===== config.mk =====
export PLATFORM = ihp-sg13g2
export DESIGN_NAME = tdc_interval_capture
export DESIGN_NICKNAME = d
export VERILOG_FILES = /design/src/rtl/tdc_pkg.sv /design/src/rtl/tdc_result_fifo.sv /design/src/rtl/tdc_interval_capture.sv
export SDC_FILE = /design/constraint.sdc
export NUM_CORES = 1
export LEC_CHECK = 0
export ABC_AREA = 0
export BUFFER_PORTS_ARGS = -buffer_cell sg13g2_buf_4
export CAP_MARGIN = 20
export CORE_MARGIN = 20
export CORE_UTILIZATION = 55
export CTS_CLUSTER_SIZE = 5
export DETAILED_ROUTE_END_ITERATION = 16
export GPL_ROUTABILITY_DRIVEN = 0
export HOLD_SLACK_MARGIN = 0.08
export PLACE_DENSITY = 0.76
export SYNTH_ARGS = -nofsm -noshare
export SYNTH_HDL_FRONTEND = slang
export SYNTH_SLANG_ARGS = --single-unit

===== constraint.sdc =====
create_clock -name clk -period 3.6 [get_ports clk]
set_clock_uncertainty 0.2 [all_clocks]
set_input_delay 0.72 -clock clk [delete_from_list [all_inputs] [get_ports clk]]
set_output_delay 0.72 -clock clk [all_outputs]
set_load 0.01 [all_outputs]

===== src/rtl/tdc_pkg.sv =====
`default_nettype none
// ============================================================================
//  Module      : tdc_pkg
//  Description : Shared definitions for the TDC interval capture block:
//                measurement FSM state encoding and result record layout.
//  Revision    : 1.0 - initial release
// ============================================================================
package tdc_pkg;

    // Measurement FSM states
    typedef enum logic [1:0] {
        ST_IDLE  = 2'd0,
        ST_RUN   = 2'd1,
        ST_CHECK = 2'd2,
        ST_PUSH  = 2'd3
    } state_t;

    // Result record is {err, to, count[CNT_W-1:0]}
    function automatic int rec_err_bit(input int cnt_w);
        return cnt_w + 1;
    endfunction

    function automatic int rec_to_bit(input int cnt_w);
        return cnt_w;
    endfunction

endpackage
`default_nettype wire


===== src/rtl/tdc_result_fifo.sv =====
`default_nettype none
// ============================================================================
//  Module      : tdc_result_fifo
//  Description : Synchronous first-word-fall-through FIFO for measurement
//                records. A push into a full FIFO is accepted only when a
//                pop happens in the same cycle.
//  Ports       : clk, reset_n (async, active low), clr (sync flush),
//                push/push_data, pop/pop_data (head record, 0 when empty),
//                full, empty
//  Revision    : 1.0 - initial release
// ============================================================================
module tdc_result_fifo #(
    parameter int WIDTH = 18,
    parameter int DEPTH = 4
) (
    input  logic             clk,
    input  logic             reset_n,
    input  logic             clr,
    input  logic             push,
    input  logic [WIDTH-1:0] push_data,
    input  logic             pop,
    output logic [WIDTH-1:0] pop_data,
    output logic             full,
    output logic             empty
);

    localparam int AW = $clog2(DEPTH);

    logic [WIDTH-1:0] mem_q [DEPTH];
    logic [AW-1:0]    wr_ptr_q;
    logic [AW-1:0]    rd_ptr_q;
    logic [AW:0]      count_q;

    logic             do_pop;
    logic             do_push;

    assign empty    = (count_q == '0);
    assign full     = (count_q == (AW+1)'(DEPTH));
    assign pop_data = empty ? '0 : mem_q[rd_ptr_q];

    assign do_pop  = pop & ~empty;
    // When full, the slot being written is the one being popped this cycle
    assign do_push = push & (~full | do_pop);

    always_ff @(posedge clk) begin
        if (do_push && !clr) begin
            mem_q[wr_ptr_q] <= push_data;
        end
    end

    always_ff @(posedge clk or negedge reset_n) begin
        if (!reset_n) begin
            wr_ptr_q <= '0;
            rd_ptr_q <= '0;
            count_q  <= '0;
        end else if (clr) begin
            wr_ptr_q <= '0;
            rd_ptr_q <= '0;
            count_q  <= '0;
        end else begin
            if (do_push) begin
                wr_ptr_q <= wr_ptr_q + AW'(1);
            end
            if (do_pop) begin
                rd_ptr_q <= rd_ptr_q + AW'(1);
            end
            if (do_push && !do_pop) begin
                count_q <= count_q + (AW+1)'(1);
            end else if (!do_push && do_pop) begin
                count_q <= count_q - (AW+1)'(1);
            end
        end
    end

endmodule
`default_nettype wire


===== src/rtl/tdc_interval_capture.sv =====
`default_nettype none
// ============================================================================
//  Module      : tdc_interval_capture
//  Description : Measures the coarse interval in clk cycles between a TDC
//                start edge and the following stop, checks the generator's
//                done pulse, and queues {err, to, count} records in a FWFT
//                FIFO with valid/ready readout.
//  Ports       : clk, reset_n (async, active low)
//                tdc_start, tdc_stop, done   - generator interface
//                clr                         - sync flush / return to idle
//                rd_ready, rd_valid, rd_data - record readout
//                busy                        - measurement in progress
//                drop_flag                   - sticky record-lost flag
//  Revision    : 1.0 - initial release
// ============================================================================
module tdc_interval_capture
    import tdc_pkg::*;
#(
    parameter int             CNT_W      = 16,
    parameter logic [CNT_W-1:0] MAX_CYCLES = CNT_W'(16'hFFF0),
    parameter int             FIFO_DEPTH = 4
) (
    input  logic             clk,
    input  logic             reset_n,
    input  logic             tdc_start,
    input  logic             tdc_stop,
    input  logic             done,
    input  logic             clr,
    input  logic             rd_ready,
    output logic             rd_valid,
    output logic [CNT_W+1:0] rd_data,
    output logic             busy,
    output logic             drop_flag
);

    localparam int RW    = CNT_W + 2;
    localparam int ERR_B = rec_err_bit(CNT_W);
    localparam int TO_B  = rec_to_bit(CNT_W);

    state_t            state_q;
    logic [CNT_W-1:0]  cnt_q;
    logic              start_d_q;
    logic [RW-1:0]     rec_q;
    logic              drop_q;

    logic              start_evt;
    logic              push;
    logic              pop;
    logic              fifo_full;
    logic              fifo_empty;
    logic              drop_d;

    // A held-high start only counts once, on its rising edge
    assign start_evt = tdc_start & ~start_d_q;

    assign push   = (state_q == ST_PUSH);
    assign pop    = rd_valid & rd_ready;
    assign drop_d = push & fifo_full & ~pop;

    assign rd_valid  = ~fifo_empty;
    assign busy      = (state_q != ST_IDLE);
    assign drop_flag = drop_q;

    always_ff @(posedge clk or negedge reset_n) begin
        if (!reset_n) begin
            state_q   <= ST_IDLE;
            cnt_q     <= '0;
            start_d_q <= 1'b0;
            rec_q     <= '0;
            drop_q    <= 1'b0;
        end else begin
            start_d_q <= tdc_start;
            if (clr) begin
                state_q <= ST_IDLE;
                cnt_q   <= '0;
                drop_q  <= 1'b0;
            end else begin
                if (drop_d) begin
                    drop_q <= 1'b1;
                end
                case (state_q)
                    ST_IDLE: begin
                        // Stop is ignored here, so start wins when both arrive
                        if (start_evt) begin
                            state_q <= ST_RUN;
                            cnt_q   <= CNT_W'(1);
                        end
                    end
                    ST_RUN: begin
                        // Generator ORs stop into start, so start is not watched here
                        if (tdc_stop) begin
                            state_q            <= ST_CHECK;
                            rec_q              <= '0;
                            rec_q[CNT_W-1:0]   <= cnt_q;
                        end else if (cnt_q == MAX_CYCLES) begin
                            // Timeout test comes before the increment, so no wrap
                            state_q            <= ST_PUSH;
                            rec_q              <= '0;
                            rec_q[CNT_W-1:0]   <= cnt_q;
                            rec_q[TO_B]        <= 1'b1;
                        end else begin
                            cnt_q <= cnt_q + CNT_W'(1);
                        end
                    end
                    ST_CHECK: begin
                        // done must arrive exactly one cycle after the stop
                        rec_q[ERR_B] <= ~done;
                        state_q      <= ST_PUSH;
                    end
                    ST_PUSH: begin
                        state_q <= ST_IDLE;
                    end
                    default: begin
                        state_q <= ST_IDLE;
                    end
                endcase
            end
        end
    end

    tdc_result_fifo #(
        .WIDTH (RW),
        .DEPTH (FIFO_DEPTH)
    ) u_fifo (
        .clk       (clk),
        .reset_n   (reset_n),
        .clr       (clr),
        .push      (push),
        .push_data (rec_q),
        .pop       (pop),
        .pop_data  (rd_data),
        .full      (fifo_full),
        .empty     (fifo_empty)
    );

endmodule
`default_nettype wire

==> results of run 1 <==
worst max-delay path, stage by stage (launching register included):
cell      delay (ps)
dfrbpq_1         240
nor3_1           490
buf_1            250
buf_1            190
nor2b_1           70
buf_4             80
sequential cells by signal, summed over array words and instances (netlist names):
register / cells
cnt_q: 16
u_fifo.wr_ptr_q: 2
rec_q: 18
start_d_q: 1
state_q: 2
u_fifo.count_q: 3
u_fifo.mem_q: 72
drop_flag: 1
u_fifo.rd_ptr_q: 2
area by class of cell:
type	count	share of cell area, %
sequential	117	48.7
timing repair buffer	58	5.24
clock buffer	49	7.28
tie	72	4.44
inverter	17	0.802
clock inverter	11	0.509
multi-input combinational	272	33.0
stage by stage:
stage	instances	worst slack [ps]	cell area (um2)	utilization (%)	hold slack (ps)
2_1_floorplan	510	1760	10800	-	62.5
3_3_place_gp	536	1400	10900	60.2	86.4
3_5_place_dp	536	1310	10900	60.2	78.4
4_1_cts	596	864	11800	65.3	88.1
5_1_grt	596	664	11800	65.3	102
6_report	596	935	11800	65.3	87.2
final timing paths:
kind | start | endpoint | slack, ps | depth (start not counted)
worst min register to register | drop_flag | drop_flag | 90 | 2
worst min-delay path | drop_flag | drop_flag | 90 | 2
worst max-delay path | u_fifo.count_q[2] | rd_data[12] | 930 | 5
min in group asynchronous | reset_n | state_q[0] | 300 | 1
max in group asynchronous | reset_n | rec_q[0] | 2160 | 4
worst max register to register | state_q[0] | u_fifo.mem_q[3][13] | 1780 | 5
layer usage:
| metal | part of all wire, % | GRT usage, % | up-vias |
|---|---|---|---|
| Metal1 | - | - | 1895 |
| Metal5 | 0 | 0 | - |
| Metal4 | 1.8 | 0 | 0 |
| Metal3 | 43 | 11.3 | 61 |
| Metal2 | 55 | 18.6 | 1636 |
cell families (layout without fill, tap and decap cells):
family	Yosys count	after routing	share of synthesized area, %
XOR/XNOR	6	6	0.849
flip-flops	117	117	55.9
AND/OR/NAND/NOR	113	113	10.1
AO/OA/AOI/OAI	47	47	4.71
buffers and inverters	49	135	6.11
multiplexers	106	106	22.3
other	1	72	0.0708
where the power goes:
| part | internal, mW | total [mW] | switching, mW |
|---|---|---|---|
| sequential | 1.79 | 1.81 | 0.0186 |
| combinational | 0.0371 | 0.0815 | 0.0443 |
| clock | 0.667 | 1.06 | 0.392 |
| total | 2.50 | 2.95 | 0.455 |
layout by cell type, fill, tap and decap left out, types with 17 or more instances in the layout:
master	netlist	routed
tiehi	1	72
o21ai_1	20	20
nor2b_1	22	22
mux2_1	88	88
mux4_1	18	18
buf_4	6	60
dfrbpq_1	117	117
nand2_1	17	17
nor2_1	19	19
buf_1	8	31
inv_1	16	27
==> impl_metrics.csv, run 1 <==
group,metric,value,unit
synthesis,synthCells,439,
cells_and_area,layout-drive-gt1-share,14.8,%
critical_path,crit_path_start_kind,"register",
floorplan,initial_utilization,56.9,%
clock_tree,cts.clk_slew.worst_paths,30,ps
synthesis,synth_top_area_share,55.9,%
cells_and_area,syn2layout_area_growth,14.8,%
clock_tree,clkLatencyLatePin,420,ps
synthesis,yosysWarnings,1,
cells_and_area,finalNetCount,594,
detailed_routing,wl_metal3,6880,um
sta,slew_headroom,76.1,%
clock_tree,cts_setup_buffers,0,
detailed_routing,ant_nets,0,
sta,hold_viol_final,0,
global_routing,track_usage,7.26,%
job,maxCapViolCount,0,
synthesis,avgSynthCellArea,23.4,um2
sta,min_period,2670,ps
clock_tree,cts_resized,0,
sta,timing.final.crit_share,74.0,%
floorplan,io_pins,28,
detailed_routing,route.metal4.wl,291,um
worst_hold_path,hp-class,"register to register",
sta,drv_fanout,1,
floorplan,core_area,0.0180,mm2
detailed_routing,metal2_length,8730,um
detailed_routing,drt-total-wl,15900,um
clock_tree,cts-root-buf,"buf_4",
synthesis,synth_area_leaders,"dfrbpq_1, mux2_1, mux4_1",
synthesis,synth_area,0.0103,mm2
clock_tree,cts_buffers,49,
detailed_routing,drc,0,
floorplan,rows,35,
cells_and_area,multi_input_comb_area,0.00389,mm2
power,p_leak,464,nW
detailed_routing,via_per_inst,6.03,
synthesis,synth_cell_types,38,
detailed_routing,vias,3592,
floorplan,num_tap_cells,0,
critical_path,required,2680,ps
sta,worstMarginPinSlew,599,ps
sta,tns,0,ps
power,ir_drop,1670,uV
cells_and_area,fill_cells,830,
critical_path,crit_arrival,1750,ps
cells_and_area,antennaDiodeCount,0,
global_routing,antenna_found_initial,0,
global_routing,first_global_vias,3864,
sta,fmax,375,MHz
critical_path,path_class,"register to output pin",
detailed_routing,wire_per_inst,26.7,um
detailed_routing,drtIter0Drc,155,
power,power.total,2.95,mW
synthesis,ys.flop_type,"dfrbpq_1",
clock_tree,clock_sinks,117,
detailed_routing,first_pass_iters,4,
sta,rsz0062_at_grt,"false",
critical_path,end_kind,"output pin",
clock_tree,cts_tree,"built",
synthesis,ys_seq_elements,117,
power,p_per_area,251,mW/mm2
placement,portBuffers,27,
status,status,"finished, violations left",
clock_tree,cts_hold_buf,0,
clock_tree,htreeDepth,5,
synthesis,seq_area_frac_synth,55.9,%
synthesis,synthTopCellsByCount,"dfrbpq_1, mux2_1, nor2b_1",
critical_path,path_max_fanout,8,
status,violations,"fanout limit",
global_routing,grt_max_degree,17,
clock_tree,clock_path_buffers,3,
placement,dp_hpwl,11600,um
floorplan,die_y,177,um
global_routing,grt_pass1_wl,25800,um
sta,slew_violations,0,
synthesis,synth.most_common_cell,"dfrbpq_1",
global_routing,gr-total-overflow,0,
sta,finalSetupViolations,0,
floorplan,die_w,177,um
floorplan,design.die.area,0.0312,mm2
synthesis,yosys.area.top_type,"dfrbpq_1",
cells_and_area,regArea,0.00573,mm2
Note: power is estimated with default switching activity, not from simulation.
==> run 2, diff against run 1 <==
--- a/config.mk
+++ b/config.mk
@@ -9,12 +9,12 @@
 export BUFFER_PORTS_ARGS = -buffer_cell sg13g2_buf_4
 export CAP_MARGIN = 20
 export CORE_MARGIN = 20
-export CORE_UTILIZATION = 55
+export CORE_UTILIZATION = 54
 export CTS_CLUSTER_SIZE = 5
 export DETAILED_ROUTE_END_ITERATION = 16
 export GPL_ROUTABILITY_DRIVEN = 0
 export HOLD_SLACK_MARGIN = 0.08
-export PLACE_DENSITY = 0.76
+export PLACE_DENSITY = 0.77
 export SYNTH_ARGS = -nofsm -noshare
 export SYNTH_HDL_FRONTEND = slang
 export SYNTH_SLANG_ARGS = --single-unit
==> constraint.sdc (replaced) <==
create_clock -name clk -period 2.2 [get_ports clk]
set_clock_uncertainty 0.2 [all_clocks]
set_input_delay 0.44 -clock clk [delete_from_list [all_inputs] [get_ports clk]]
set_output_delay 0.44 -clock clk [all_outputs]
set_load 0.01 [all_outputs]
==> impl_metrics.csv, run 2 (synthesized netlist as in run 1, its figures left out) <==
group,metric,value,unit
critical_path,r2r-start,"state_q[1]",
power,ir_drop,4630,uV
cells_and_area,layout-drive-gt1-share,15.8,%
sta,tns,0,ps
cells_and_area,regMostFlops,"u_fifo.mem_q",
floorplan,die_y,178,um
critical_path,path_max_fanout,7,
critical_path,worst-path-stages,4,
sta,drv_fanout,1,
critical_path,r2r_slack,460,ps
critical_path,crit_path_start_kind,"register",
detailed_routing,drt-total-wl,15400,um
floorplan,rows,35,
floorplan,num_tap_cells,0,
floorplan,die_w,178,um
critical_path,slowest_delay,300,ps
global_routing,grt_pass1_wl,25700,um
critical_path,cp.buffers_inverters,2,
clock_tree,cts_buffers,49,
global_routing,antenna_found_initial,0,
critical_path,required,1560,ps
worst_hold_path,hp-class,"register to register",
job,maxCapViolCount,0,
cells_and_area,largest_reg_flops,72,
sta,timing.final.crit_share,92.3,%
critical_path,critPathTopFamily,"buffers and inverters",
sta,worstMarginPinSlew,424,ps
placement,portBuffers,27,
critical_path,end_kind,"output pin",
critical_path,rr_worst_depth,8,
cells_and_area,syn2layout_area_growth,17.2,%
sta,slew_violations,0,
clock_tree,cts-root-buf,"buf_4",
floorplan,initial_utilization,56.5,%
status,violations,"fanout limit",
power,swShare,15.3,%
detailed_routing,wire_per_inst,25.1,um
clock_tree,clock_sinks,117,
detailed_routing,drc,0,
clock_tree,cts_tree,"built",
sta,whs,96.2,ps
cells_and_area,mostFrequentLayoutCell,"dfrbpq_1",
worst_hold_path,min_to,"u_fifo.mem_q[3][16]",
critical_path,worstReg2RegEnd,"cnt_q[7]",
cells_and_area,largestRegisters,"u_fifo.mem_q x72, rec_q x18, cnt_q x16",
cells_and_area,antennaDiodeCount,0,
clock_tree,clock_path_buffers,3,
sta,fmax,493,MHz
sta,finalSetupViolations,0,
placement,dp_hpwl,11200,um
power,seqPwrFrac,61.3,%
status,status,"finished, violations left",
worst_hold_path,hold_start,"u_fifo.mem_q[3][16]",
sta,slew_headroom,83.1,%
sta,hold_viol_final,0,
detailed_routing,ant_nets,0,
clock_tree,clkLatencyLatePin,430,ps
critical_path,crit_chain,"buf_1, mux4_1, nor2b_1, buf_4",
cells_and_area,mostFrequentLayoutCells,"dfrbpq_1, mux2_1, tiehi, buf_4, buf_1",
sta,min_period,2030,ps
critical_path,critPathSlowestCell,"dfrbpq_2",
global_routing,track_usage,6.98,%
critical_path,crit_arrival,1390,ps
detailed_routing,via_per_inst,5.90,
floorplan,core_area,0.0182,mm2
detailed_routing,drtIter0Drc,153,
floorplan,design.die.area,0.0316,mm2
sta,rsz0062_at_grt,"false",
power,clock_power_share,35.8,%
power,pwr-share-comb,2.9,%
global_routing,first_global_vias,3985,
cells_and_area,finalNetCount,613,
power,p_per_area,402,mW/mm2
global_routing,grt_max_degree,17,
clock_tree,htreeDepth,5,
power,p_leak,462,nW
worst_hold_path,worstHoldPathCells,2,
detailed_routing,vias,3628,
power,internal_power,4.09,mW
clock_tree,cts.clk_slew.worst_paths,30,ps
floorplan,io_pins,28,
global_routing,gr-total-overflow,0,
detailed_routing,first_pass_iters,4,
power,netSwitchingPower,0.739,mW
critical_path,path_class,"register to output pin",
[run 2: cell types whose count changed in the layout (fill, tap and decap cells not counted)]
cell | before | now
buf_2 | 0 | 5
dlygate4sd3_1 | 0 | 5
buf_8 | 16 | 19
dfrbpq_2 | 0 | 1
dfrbpq_1 | 117 | 116
buf_1 | 31 | 37
[run 2: power by group through the flow]
stage	Sequential [mW]	Combinational (mW)	Clock [mW]
after detailed placement	3.00	0.131	0
after CTS	2.97	0.137	1.75
after global routing	2.97	0.156	1.86
after floorplan	2.98	0.104	0
final	2.97	0.140	1.73
after global placement	2.99	0.128	0
[run 2: what timing repair did]
| action | CTS | global route |
|---|---|---|
| hold buffers | 5 | 0 |
| endpoints found under the setup margin | 0 | 7 |
| setup buffers | 0 | 0 |
| hold endpoints to repair | 12 | 0 |
| resized for setup | 0 | 1 |
[run 2: cell type report]
| cell class | count | area, um2 |
|---|---|---|
| clock buffers | 49 | 856 |
| clock inverters | 11 | 59.9 |
| fillers | 821 | 6150 |
| inverters | 17 | 94.3 |
| multi-input cells | 272 | 3890 |
| flip-flops and latches | 117 | 5730 |
| tie cells | 72 | 523 |
| repair buffers | 77 | 858 |
[run 2: through the flow]
step           std cells  power [mW]  area, um2  util (%)  worst slack (ps)
2_1_floorplan        510        3.09      10800         -               636
3_3_place_gp         550        3.12      11000      60.6               328
3_5_place_dp         550        3.13      11000      60.6               264
4_1_cts              615        4.85      12000      66.1              17.8
5_1_grt              615        4.99      12000      66.1              70.9
6_report             615        4.83      12000      66.1               170
[run 2: routing by layer]
metal	track usage [%]	wire [um]
Metal3	11.3	6870
Metal5	0	0
Metal2	17.3	8370
Metal4	0	177
[run 2: worst register-to-register path: stages, from the launching register on]
cell and delay, ps:
dfrbpq_1 190, buf_1 150, nand2b_2 160, nor2_2 80
a221oi_1 310, buf_1 230, buf_1 120, nand3_1 90
a21oi_1 90
[run 2: worst max path at each step]
stage | from | endpoint
finish | u_fifo.rd_ptr_q[0] | rd_data[2]
global route | u_fifo.rd_ptr_q[1] | rd_data[7]
CTS | u_fifo.rd_ptr_q[0] | rd_data[2]
detailed placement | tdc_start | cnt_q[7]
global placement | clr | u_fifo.mem_q[3][10]
floorplan | rd_ready | u_fifo.mem_q[0][17]
==> run 3, diff against run 2 <==
--- a/config.mk
+++ b/config.mk
@@ -9,12 +9,13 @@
 export BUFFER_PORTS_ARGS = -buffer_cell sg13g2_buf_4
 export CAP_MARGIN = 20
 export CORE_MARGIN = 20
-export CORE_UTILIZATION = 54
+export CORE_UTILIZATION = 55
+export CTS_BUF_LIST = sg13g2_buf_4
 export CTS_CLUSTER_SIZE = 5
 export DETAILED_ROUTE_END_ITERATION = 16
 export GPL_ROUTABILITY_DRIVEN = 0
 export HOLD_SLACK_MARGIN = 0.08
-export PLACE_DENSITY = 0.77
+export PLACE_DENSITY = 0.79
 export SYNTH_ARGS = -nofsm -noshare
 export SYNTH_HDL_FRONTEND = slang
 export SYNTH_SLANG_ARGS = --single-unit
==> impl_metrics.csv, run 3 (synthesized netlist as in run 1, its figures left out) <==
group,metric,value,unit
sta,timing.final.crit_share,93.1,%
floorplan,design.die.area,0.0312,mm2
critical_path,critPathTopFamily,"buffers and inverters",
cells_and_area,regMostFlops,"u_fifo.mem_q",
power,p_leak,467,nW
placement,dp_hpwl,11400,um
floorplan,die_w,177,um
placement,portBuffers,27,
critical_path,critPathSlowestCell,"buf_1",
power,swShare,15.3,%
critical_path,worstReg2RegEnd,"u_fifo.mem_q[0][9]",
floorplan,rows,35,
detailed_routing,wire_per_inst,25.6,um
power,clock_power_share,31.4,%
power,power.total,4.52,mW
clock_tree,clkLatencyLatePin,370,ps
cells_and_area,antennaDiodeCount,0,
critical_path,slowest_delay,330,ps
critical_path,path_max_fanout,7,
global_routing,grt_pass1_wl,24600,um
status,violations,"fanout limit",
clock_tree,cts-root-buf,"buf_4",
critical_path,r2r-start,"u_fifo.count_q[0]",
power,p_per_area,384,mW/mm2
global_routing,antenna_found_initial,0,
floorplan,num_tap_cells,0,
critical_path,cp.buffers_inverters,2,
global_routing,first_global_vias,3764,
clock_tree,cts.clk_slew.worst_paths,30,ps
critical_path,crit_chain,"buf_1, mux4_1, nor2b_1, buf_4",
floorplan,core_area,0.0180,mm2
sta,hold_viol_final,0,
sta,min_period,2050,ps
detailed_routing,drt-total-wl,15600,um
sta,drv_fanout,1,
critical_path,path_class,"register to output pin",
detailed_routing,ant_nets,0,
sta,slew_violations,0,
clock_tree,cts_resized,0,
detailed_routing,drtIter0Drc,110,
clock_tree,cts_buffers,49,
floorplan,initial_utilization,56.9,%
detailed_routing,via_per_inst,5.82,
sta,tns,0,ps
power,internal_power,3.82,mW
clock_tree,htreeDepth,5,
cells_and_area,finalNetCount,606,
sta,slew_headroom,84.9,%
status,status,"finished, violations left",
clock_tree,clock_sinks,117,
sta,worstMarginPinSlew,378,ps
power,ir_drop,2080,uV
worst_hold_path,hp-class,"register to register",
power,netSwitchingPower,0.692,mW
sta,whs,93.5,ps
detailed_routing,drc,0,
global_routing,grt_max_degree,17,
cells_and_area,utilization,65.2,%
cells_and_area,mostFrequentLayoutCells,"dfrbpq_1, mux2_1, buf_4, tiehi, buf_1",
cells_and_area,largestRegisters,"u_fifo.mem_q x72, rec_q x18, cnt_q x16",
critical_path,required,1560,ps
global_routing,gr-total-overflow,0,
critical_path,rr_worst_depth,7,
sta,finalSetupViolations,0,
critical_path,r2r_slack,530,ps
worst_hold_path,worstHoldPathCells,2,
sta,rsz0062_at_grt,"false",
cells_and_area,layout-drive-gt1-share,15.0,%
detailed_routing,vias,3537,
detailed_routing,first_pass_iters,4,
sta,fmax,488,MHz
critical_path,crit_arrival,1410,ps
floorplan,io_pins,28,
worst_hold_path,min_to,"u_fifo.mem_q[3][16]",
cells_and_area,mostFrequentLayoutCell,"dfrbpq_1",
job,maxCapViolCount,0,
floorplan,die_y,177,um
global_routing,track_usage,6.86,%
power,pwr-share-comb,3.0,%
critical_path,end_kind,"output pin",
worst_hold_path,hold_start,"u_fifo.mem_q[3][16]",
cells_and_area,largest_reg_flops,72,
critical_path,crit_path_start_kind,"register",
clock_tree,clock_path_buffers,3,
power,seqPwrFrac,65.6,%
clock_tree,cts_tree,"built",
cells_and_area,syn2layout_area_growth,14.6,%
run 3: cell types whose count changed in the layout (fill, tap and decap cells not counted):
cell,change
dfrbpq_2,-1
buf_4,+17
dlygate4sd3_1,-2
dfrbpq_1,+1
buf_2,-3
buf_8,-19
run 3: timing repair:
action,CTS,global route
setup buffers,0,0
hold buffers,3,0
endpoints found under the hold margin,6,0
run 3: layout make-up:
cell class / instances / area, um2
Inverter: 17 / 94.3
Timing Repair Buffer: 70 / 742
Multi-Input combinational cell: 272 / 3890
Clock buffer: 49 / 711
Sequential cell: 117 / 5730
Tie cell: 72 / 523
Clock inverter: 11 / 59.9
Fill cell: 816 / 6290
run 3: worst max-delay path by stage:
stage | startpoint | to | slack, ps | depth (start not counted)
2_1_floorplan | rd_ready | u_fifo.mem_q[0][17] | 640 | 8
3_3_place_gp | tdc_start | cnt_q[5] | 340 | 8
3_5_place_dp | tdc_start | cnt_q[5] | 280 | 8
4_1_cts | u_fifo.rd_ptr_q[0] | rd_data[8] | 120 | 4
5_1_grt | u_fifo.count_q[2] | rd_data[12] | 20 | 5
6_report | u_fifo.rd_ptr_q[0] | rd_data[8] | 150 | 4
run 3: per-layer routing:
layer / global-route usage, % / part of all wire [%] / vias to the layer above / wire (um)
Metal4: 0 / 0.53 / 0 / 83
Metal1: - / - / 1919 / -
Metal2: 17.4 / 56 / 1592 / 8690
Metal3: 10.9 / 44 / 26 / 6810
Metal5: 0 / 0 / - / 0
run 3: per-stage QoR:
stage,instance area (um2),std cells,setup slack [ps]
final,11800,608,153
after detailed placement,10900,545,277
after global placement,10900,545,343
after global routing,11800,608,19.8
after CTS,11800,608,119
after floorplan,10800,510,636
run 3: worst min-delay path: cells and delay by family, from the launching register on:
kind / cells / cell delay (ps)
AND/OR/NAND/NOR: 1 / 40
flip-flops: 1 / 180
AO/OA/AOI/OAI: 1 / 40
run 3: power groups by stage:
stage / Combinational [mW] / Clock (mW) / Sequential (mW)
3_3_place_gp: 0.127 / 0 / 2.99
5_1_grt: 0.149 / 1.53 / 2.97
3_5_place_dp: 0.129 / 0 / 3.00
6_report: 0.135 / 1.42 / 2.96
4_1_cts: 0.134 / 1.42 / 2.97
2_1_floorplan: 0.104 / 0 / 2.98
